$ cat src/rtl/bsg_cycle_counter.sv
// Free-running cycle counter with a sticky overflow flag; BSG_CYCLE_COUNTER_SATURATE_EN holds at all-ones instead of wrapping.
// Latency: one cycle, with both outputs registered. Backpressure: none, because the counter advances on every cycle that is not in reset.
// Reset is synchronous and active-low, and it takes precedence over increment, wrap and saturation.
module bsg_cycle_counter #(
    parameter int          width_p    = 32,
    parameter logic [63:0] init_val_p = '0
) (
    input  logic               clk_i,
    input  logic               reset_n_i,
    output logic [width_p-1:0] ctr_r_o,
    output logic               overflow_o
);

    logic [width_p-1:0] r_ctr;
    logic               r_overflow;
    logic [width_p:0]   w_sum;
    logic               w_carry;
    logic [width_p-1:0] w_ctr_nxt;

    // The carry-out of the sum only marks overflow; the count itself stays width_p bits.
    assign w_sum   = {1'b0, r_ctr} + {{width_p{1'b0}}, 1'b1};
    assign w_carry = w_sum[width_p];

`ifdef BSG_CYCLE_COUNTER_SATURATE_EN
    assign w_ctr_nxt = w_carry ? r_ctr : w_sum[width_p-1:0];
`else
    assign w_ctr_nxt = w_sum[width_p-1:0];
`endif

    always_ff @(posedge clk_i) begin
        if (!reset_n_i) begin
            r_ctr      <= init_val_p[width_p-1:0];
            r_overflow <= 1'b0;
        end else begin
            r_ctr      <= w_ctr_nxt;
            r_overflow <= r_overflow | w_carry;
        end
    end

    assign ctr_r_o    = r_ctr;
    assign overflow_o = r_overflow;

endmodule

$ cat config.mk
export PLATFORM = ihp-sg13g2
export DESIGN_NAME = bsg_cycle_counter
export DESIGN_NICKNAME = d
export VERILOG_FILES = /design/src/rtl/bsg_cycle_counter.sv
export SDC_FILE = /design/constraint.sdc
export NUM_CORES = 1
export LEC_CHECK = 0
export BUFFER_PORTS_ARGS = -buffer_cell sg13g2_buf_2
export CAP_MARGIN = 10
export CORE_MARGIN = 20
export CORE_UTILIZATION = 55
export DETAILED_ROUTE_END_ITERATION = 6
export GPL_ROUTABILITY_DRIVEN = 0
export GPL_TIMING_DRIVEN = 0
export PLACE_DENSITY_LB_ADDON = 0.3
export SLEW_MARGIN = 25
export SYNTH_ARGS = -nofsm -noshare
export SYNTH_HDL_FRONTEND = slang
export SYNTH_SLANG_ARGS = --single-unit
$ cat constraint.sdc
create_clock -name clk_i -period 3.6 [get_ports clk_i]
set_clock_uncertainty 0.1 [all_clocks]
set_input_delay 0.9 -clock clk_i [delete_from_list [all_inputs] [get_ports clk_i]]
set_output_delay 0.9 -clock clk_i [all_outputs]
set_load 0.02 [all_outputs]
# ---- Yosys cells after proc, flatten, opt, wreduce, memory -nomap -nowiden
# Cells that the tools add are included.
dict set report op_classes {
  addsub 1
  bitwise 1
}
# op count
set op_table {}
lappend op_table {{32-bit by 1-bit adder with 33-bit output (second input constant)} 1}
lappend op_table {{1-bit OR} 1}
dict set report word_totals {
  ff_bits 33
  in_bits 2
  out_inout_bits 33
}

# ---- Depth between registers and ports, before layout
# Gate-level depths: netlist (run 1).
dict set report depth {
  ltp_word 2
  mapped_depth 6
}

# ---- Worst setup path before layout (run 1)
# No wires, ideal clock.
dict set report synth_timing {
  path_kind {input-to-reg}
  from {input reset_n_i}
  to {register r_ctr[10], in the netlist ctr_r_o[10]}
  setup_time_ns 0.124
  t_arrival_ns 1.373
  setup_slack_ns 2.003
  stages 4
  n_path_buf 2
  path_cell_list {inv_1 -> buf_1 -> buf_1 -> nor2_1}
}
# item line
set synth_rtl {}
lappend synth_rtl {{start, declared} 9} ;# input logic reset_n_i,
lappend synth_rtl {{end signal, assigned} 32} ;# r_ctr <= init_val_p[width_p-1:0];
lappend synth_rtl {{end signal, assigned} 35} ;# r_ctr <= w_ctr_nxt;
lappend synth_rtl {{end, declared} 14} ;# logic [width_p-1:0] r_ctr;
# No word-level cell between the ends.

# ---- Worst setup path after layout (run 1)
dict set report layout_timing {
  from {input reset_n_i}
  to {register r_ctr[11], in the netlist ctr_r_o[11]}
}
# No word-level cell between the ends.

==> run summary, run 1 <==
area leader, netlist = dfrbpq_1
run status = completed
CTS Buf Count = 9
Final Util = 0.727
Slew Limit Fails = 0
WL/cell = 19.5 um
Starting Density = 0.589
later-pin clock latency in the skew report = 0.21 ns
area of the multi-input gates = 0.00143 mm^2
CTS HTree Levels = 3
initial antenna violation count = 0
# diodes = 0
GR peak layer = Metal2
critical path class = in2reg
unrepaired setup endpoints after global routing = no
Setup TNS Final = 0 ns
Port Buf Inserts = 34
commonest non-fill, non-tap cells in the layout = 34 x buf_2, 33 x dfrbpq_1, 33 x tiehi, 29 x nor2_1, 17 x inv_1
Total GRT Usage = 0.0558
r2r worst-path depth = 7
Rows = 19
post-route design area = 0.00396 mm^2
Worst slew margin = 0.874
total number of vias = 1,385
Metal3 Use GR = 0.0854
CP endpoint kind = flip-flop
Max-Cap Viols = 0
fin crit period = 1.81 ns
Core Region = 0.00545 mm^2
CP arrival = 1.81 ns
Final period util = 0.504
setup violators final = 0
Iter 0 DRT Violations = 46
Die Y = 116 um
Final HPWL DP = 4140 um
global-route wire length before repair = 8590 um
Critical Path Fanout Max = 8
share of cells above drive strength 1 = 0.200
top cell type's share of synthesized area = 0.504
area delta synth->final = 23.5%
Worst Hold Depth = 2
placed inst area = 0.00379 mm^2
# fillers = 263
Post-CTS Setup Bufs = 0
post-cts resize count = 0
max-fanout violation count = 0
WP data required = 3.59 ns
well tap count = 0
pwr/cell area = 178 mW/mm^2
Sequential Area = 0.00162 mm^2
ANT nets after route = 0
f_max = 551 MHz
most common cell after layout, fill and taps aside = buf_2
final hold violation count = 0
worst hold path class = reg2reg
mapped cell area = 0.00321 mm^2
Worst Max-Slew Pin Slew = 0.316 ns
number of synthesized register bits = 33
clock slew at reported path FFs = 0.04 ns
I/O pin count = 35
sequential area share after synthesis = 0.504
total power = 704 uW
synthesized instance count = 182
Area contributors post-synth = dfrbpq_1 50%, mux2_1 7.4%, nor2_1 6.6%, and2_1 3.4%, xnor2_1 2.7%
post-synth cell types = 27
cts hold-fix bufs = 0
routing usage on Metal4 = 0
CTS tree = done
maximum vdd drop = 1.46 mV
FF-to-FF Start = ctr_r_o[10]
LEAKAGE = 110 nW
Die X = 116 um
CTS Buffer Depth = 2
Worst Hold Launch = ctr_r_o[11]
die area = 0.0135 mm^2
DRT Pass-1 Iters = 4
vias in the first global route = 1,411
Warnings, synthesis = 1
largest net degree at the start of global routing = 9
DR vias/cell = 5.13
CTS root buffer = buf_4
Syn Area/Cell = 17.6 um^2
Metal2 usage in global routing = 0.145
Final nets = 267
Setup crit start = reset_n_i
Post-route DRC = 0
Startpoint Class = primary input
global route overflow = 0
CTS Sinks = 33
drt total wl = 5260 um
==> routing by layer <==
metal	wire length, um	part of all wire
Metal2	2880	0.55
Metal3	2260	0.43
Metal4	123	0.023
Metal5	0	0
==> state kept, by name, summed over array words and instances (netlist names) <==
name        flops
overflow_o      1
ctr_r_o        32
==> worst paths after layout <==
check | end | slack [ns]
hold / removal | ctr_r_o[11] | 0.24
setup reg to reg | ctr_r_o[20] | 2.07
hold reg to reg | ctr_r_o[11] | 0.24
setup / recovery | ctr_r_o[11] | 1.79
==> metrics by stage <==
stage | instances | hold WS [ns] | setup WS, ns
floorplan | 214 | 0.268 | 2.00
global placement | 248 | 0.223 | 1.69
detailed placement | 254 | 0.226 | 1.53
CTS | 270 | 0.241 | 1.75
global route | 270 | 0.268 | 1.66
finish | 270 | 0.241 | 1.79
==> Yosys cell counts <==
master     n
nand2_1    9
a21o_1     1
inv_1     10
xor2_1     6
nor2_1    29
tiehi      1
and4_1     1
o21ai_1    6
buf_4      3
nor3_1     5
dfrbpq_1  33
nor4_2     3
or2_1      1
buf_1      4
buf_8      1
or3_1      5
xnor2_1    6
a21oi_1    6
or4_1      3
nor4_1     3
nand3_1    7
and2_1    12
nand3b_1   1
and3_1     2
nand4_1    7
mux2_1    13
nor3_2     4
==> area by class of cell <==
type | count | area share
repair buffers | 40 | 0.0889
plain buffers | 8 | 0.0243
clock inverters | 7 | 0.00962
clock buffers | 9 | 0.0330
flip-flops and latches | 33 | 0.408
multi-input cells | 130 | 0.362
tie cells | 33 | 0.0605
inverters | 10 | 0.0137
==> power breakdown <==
group	internal, mW	switching, mW
Clock	0.0973	0.0875
Combinational	0.00502	0.0131
Sequential	0.498	0.00260
Total	0.601	0.103
==> worst max-delay path, stage by stage <==
cell,delay [ns]
buf_2,0.06
inv_1,0.12
buf_1,0.14
buf_1,0.18
buf_1,0.15
buf_1,0.18
nor2_1,0.07
==> logic make-up (layout without fill, tap and decap cells) <==
| group | after synthesis | after routing | share of synthesized area |
|---|---|---|---|
| xor+xnor | 12 | 12 | 0.0543 |
| buf+inv | 18 | 74 | 0.0469 |
| other cells | 1 | 33 | 0.00226 |
| simple gates | 92 | 92 | 0.281 |
| compound gates | 13 | 13 | 0.0379 |
| flops | 33 | 33 | 0.504 |
| mux | 13 | 13 | 0.0735 |
Note: power is estimated with default switching activity, not from simulation.
==> inputs of run 2 (changes only) <==
- ABC_AREA: default -> 1
- CORE_UTILIZATION: 55 -> 49
- clock period: 3.6 -> 1.6 ns (I/O delays scaled with it)
==> run summary, run 2 <==
Port Buf Inserts = 34
Final period util = 1.35
global route overflow = 0
maximum vdd drop = 4.61 mV
mapped cell area = 0.00276 mm^2
CTS HTree Levels = 3
vias in the first global route = 1,550
largest net degree at the start of global routing = 9
sequential area share after synthesis = 0.585
Min Hold Slack = 0.206 ns
initial antenna violation count = 0
CP arrival = 2.15 ns
CTS Sinks = 33
top cell type's share of synthesized area = 0.585
fin crit period = 2.17 ns
Area contributors post-synth = dfrbpq_1 59%, nor2_1 9.7%, nor3_1 8.9%, inv_1 6.1%, nand2_1 4.2%
global-route wire length before repair = 9580 um
post-synth cell types = 16
Warnings, synthesis = 1
Starting Density = 0.513
pwr/cell area = 399 mW/mm^2
most frequent cells after synthesis = 37 x nor2_1, 33 x dfrbpq_1, 31 x inv_1
Worst slew margin = 0.908
count leader, synth = nor2_1
cts hold-fix bufs = 0
area delta synth->final = 43.8%
final hold violation count = 0
commonest non-fill, non-tap cells in the layout = 40 x buf_2, 33 x tiehi, 31 x inv_1, 30 x buf_1, 29 x dfrbpq_1
area leader, netlist = dfrbpq_1
share of cells above drive strength 1 = 0.341
most common cell after layout, fill and taps aside = buf_2
DRT Pass-1 Iters = 4
die area = 0.0132 mm^2
later-pin clock latency in the skew report = 0.22 ns
Final Util = 0.738
Main synth FF type = dfrbpq_1
CTS root buffer = buf_4
Syn Area/Cell = 15.6 um^2
setup violators final = 19
Startpoint Class = flip-flop
unrepaired setup endpoints after global routing = yes
Core Region = 0.00538 mm^2
Iter 0 DRT Violations = 60
DR vias/cell = 4.92
Die X = 115 um
WP data required = 1.59 ns
Slew Limit Fails = 0
CTS tree = done
drt total wl = 6070 um
ANT nets after route = 0
Routed Metal4 length = 186 um
Rows = 19
Metal2 wire length = 3580 um
WL/cell = 20.5 um
CP endpoint kind = flip-flop
Total GRT Usage = 0.0675
placed cells = 246
Max-Cap Viols = 0
Worst Max-Slew Pin Slew = 0.231 ns
worst hold path class = reg2reg
Largest register FFs = 32
total number of vias = 1,457
# diodes = 0
CTS Buffer Depth = 2
max-fanout violation count = 0
synthesized instance count = 177
total power = 1.58 mW
Final HPWL DP = 3670 um
I/O pin count = 35
failing checks = setup timing
LEAKAGE = 111 nW
Die Y = 115 um
f_max = 462 MHz
final worst slack = -0.565 ns
Final nets = 293
critical path class = reg2reg
clock slew at reported path FFs = 0.04 ns
number of synthesized register bits = 33
Critical Path Fanout Max = 3
highest routed layer = Metal4
final cell count without fillers = 296
Post-route DRC = 0
Metal3 routed WL = 2310 um
CTS Buf Count = 9
run status = finished with violations
well tap count = 0
-- run 2: worst paths after layout --
kind / from / to / slack (ns) / cells past startpoint
worst max-delay path: ctr_r_o[2] / ctr_r_o[25] / -0.57 / 18
worst max register to register: ctr_r_o[2] / ctr_r_o[25] / -0.57 / 18
worst min-delay path: overflow_o / overflow_o / 0.21 / 2
worst min register to register: overflow_o / overflow_o / 0.21 / 2
-- run 2: cell type report --
class | instances | area [um^2]
fillers | 244 | 1410
clock buffers | 9 | 131
repair buffers | 71 | 637
clock inverters | 7 | 38.1
inverters | 31 | 185
tie cells | 33 | 240
multi-input cells | 110 | 1100
flip-flops and latches | 33 | 1620
plain buffers | 2 | 14.5
-- run 2: metal layers --
layer   track usage  up-vias
Metal4      0.00966        0
Metal1            -      795
Metal2        0.182      628
Metal5            0        -
Metal3       0.0913       34
-- run 2: power breakdown --
part / internal [mW] / total [mW] / switching (mW)
sequential: 1.12 / 1.12 / 0.00224
clock: 0.219 / 0.420 / 0.201
combinational: 0.00881 / 0.0385 / 0.0296
-- run 2: cell families (layout without fill, tap and decap cells) --
kind of cell / count (synthesis) / in the layout / share of synthesized area
buffers and inverters: 33 / 120 / 0.0664
AO/OA/AOI/OAI: 5 / 5 / 0.0164
AND/OR/NAND/NOR: 105 / 105 / 0.329
other: 1 / 33 / 0.00263
flip-flops: 33 / 33 / 0.585
-- run 2: through the flow --
step,worst slack [ns],setup TNS (ns),area (um^2)
2_1_floorplan,-0.489,-3.41,3000
3_3_place_gp,-0.774,-6.83,3310
3_5_place_dp,-0.823,-7.70,3330
4_1_cts,-0.609,-11.09,3980
5_1_grt,-0.718,-9.01,3970
6_report,-0.565,-6.55,3970
-- run 2: worst max-delay path, stage by stage (launching register included) --
cell and delay (ns):
dfrbpq_2 0.19, inv_1 0.06, nor3_2 0.12, nand4_1 0.18, nor3_2 0.12, nand4_1 0.12
buf_2 0.11, nor3_2 0.09, nand4_1 0.12, buf_2 0.12, nor3_2 0.10, buf_1 0.10
buf_2 0.09, nand2_2 0.07, nor2_2 0.12, nand2_2 0.07, inv_2 0.04, nor2_2 0.03
nor3_2 0.08
-- run 2: timing repair --
item,4_1_cts,5_1_grt
setup buffers,63,17
setup endpoints to repair,17,25
pin swaps,20,22
resized for setup,15,37
hold endpoints to repair,0,0
==> inputs of run 3 (changes only) <==
- ABC_AREA: 1 -> default
- CORE_UTILIZATION: 49 -> 50
==> run summary, run 3 (synthesis gave the netlist of run 1 again) <==
largest net degree at the start of global routing = 9
global route overflow = 0
vias in the first global route = 1,488
placed cells = 254
f_max = 660 MHz
CTS root buffer = buf_4
critical path class = reg2reg
area delta synth->final = 24.2%
Iter 0 DRT Violations = 41
cts hold-fix bufs = 0
Total GRT Usage = 0.0560
maximum vdd drop = 3.49 mV
final cell count without fillers = 272
Worst Max-Slew Pin Slew = 0.314 ns
share of cells above drive strength 1 = 0.213
Starting Density = 0.533
Net Switching = 241 uW
commonest non-fill, non-tap cells in the layout = 35 x buf_2, 33 x tiehi, 30 x dfrbpq_1, 29 x nor2_1, 17 x inv_1
CP endpoint kind = flip-flop
CTS tree = done
Slew Limit Fails = 0
Final nets = 269
Rows = 20
well tap count = 0
most common cell after layout, fill and taps aside = buf_2
final hold violation count = 0
LEAKAGE = 149 nW
Die X = 120 um
CP cell instances = nand4_1, buf_2, or4_1, buf_4, buf_8, buf_1, nor3_2, mux2_1
Net Sw Frac = 0.151
Worst Hold Launch = ctr_r_o[0]
Worst slew margin = 0.875
DRT Pass-1 Iters = 4
Die Y = 120 um
worst hold endpoint = ctr_r_o[0]
Port Buf Inserts = 34
Critical Path Fanout Max = 8
Setup TNS Final = 0 ns
unrepaired setup endpoints after global routing = no
Crit Reg-Reg Endpoint = ctr_r_o[20]
placed inst area = 0.00379 mm^2
Startpoint Class = flip-flop
Final HPWL DP = 4170 um
CTS HTree Levels = 3
r2r worst-path depth = 8
max-fanout violation count = 0
max incr delay on CP = 0.24 ns
pwr/cell area = 400 mW/mm^2
FF-to-FF Start = ctr_r_o[8]
CTS Buf Count = 9
Clock power frac = 0.267
Max-Cap Viols = 0
Post-route DRC = 0
clock slew at reported path FFs = 0.04 ns
Largest register FFs = 32
Seq pwr share = 0.708
CTS Buffer Depth = 2
later-pin clock latency in the skew report = 0.22 ns
post-route design area = 0.00398 mm^2
initial antenna violation count = 0
worst hold path class = reg2reg
setup violators final = 0
fin crit period = 1.51 ns
Crit path max-delay family = buffers and inverters
die area = 0.0144 mm^2
CP arrival = 1.52 ns
WL/cell = 19.8 um
drt total wl = 5390 um
WP data required = 1.61 ns
global-route wire length before repair = 8810 um
Cell Int Power = 1.35 mW
CP bufs+invs = 4
Core Region = 0.00602 mm^2
R2R Setup Slk = 0.09 ns
DR vias/cell = 5.18
ANT nets after route = 0
CTS Sinks = 33
run status = completed
Comb pwr share = 0.026
total number of vias = 1,408
# diodes = 0
Crit-path slowest cell = dfrbpq_1
Final period util = 0.946
Worst Hold Depth = 1
I/O pin count = 35
==> run 3: changes by cell type in the layout (fill, tap and decap cells not counted), moves of 5 or more <==
cell     previous run  this run
nor3_1             17         5
or3_1               0         5
inv_2               6         0
inv_1              31        17
and2_1              3        12
xnor2_1             0         6
xor2_1              0         6
mux2_1              0        13
nor3_2             15         4
nand2_2             9         0
nor2_2             11         0
buf_2              40        35
a21oi_1             1         6
buf_1              30        11
==> run 3: worst max path at each step <==
stage,from,end,slack [ns],depth (start not counted)
6_report,ctr_r_o[8],ctr_r_o[20],0.09,8
3_3_place_gp,reset_n_i,ctr_r_o[10],0.18,5
4_1_cts,ctr_r_o[8],ctr_r_o[20],0.04,7
3_5_place_dp,reset_n_i,ctr_r_o[15],0.02,7
2_1_floorplan,ctr_r_o[1],ctr_r_o[31],0.29,6
5_1_grt,ctr_r_o[15],ctr_r_o[20],0.007,7
==> run 3: metal layers <==
layer   track usage  wire length (um)  vias to the layer above
Metal5            0                 0                        -
Metal4            0                67                        0
Metal3       0.0870              2380                       18
Metal2        0.144              2950                      600
Metal1            -                 -                      790
==> run 3: worst reg2reg max path, stage by stage (launching register included) <==
cell and delay [ns]:
dfrbpq_1 0.24, nand4_1 0.13, buf_2 0.11, or4_1 0.17
buf_4 0.11, buf_8 0.08, buf_1 0.15, nor3_2 0.13
mux2_1 0.18
==> run 3: power groups by stage <==
stage	Clock, mW	Sequential [mW]	Combinational, mW
6_report	0.425	1.13	0.0410
5_1_grt	0.480	1.13	0.0470
4_1_cts	0.441	1.13	0.0402
3_5_place_dp	0	1.14	0.0402
3_3_place_gp	0	1.14	0.0373
2_1_floorplan	0	1.14	0.0231
==> run 3: timing repair <==
action | in CTS | in global routing
resized for setup | 0 | 3
hold endpoints to repair | 0 | 0
setup buffers | 0 | 2
setup endpoints to repair | 0 | 9
==> run 3: metrics by stage <==
step	utilization	total power, mW	worst slack (ns)	hold WS, ns
finish	0.661	1.59	0.0859	0.200
global placement	0.622	1.18	0.183	0.227
floorplan	-	1.17	0.291	0.268
global route	0.661	1.65	0.00727	0.224
detailed placement	0.630	1.18	0.0191	0.227
CTS	0.658	1.61	0.0439	0.241
==> run 3: final cells by class <==
cell class / instances / area (um^2)
fill: 290 / 2040
tie: 33 / 240
buffer: 8 / 96.2
clock inverter: 7 / 38.1
inverter: 10 / 54.4
multi-input combinational: 130 / 1430
timing repair buffer: 42 / 368
clock buffer: 9 / 131
sequential: 33 / 1620
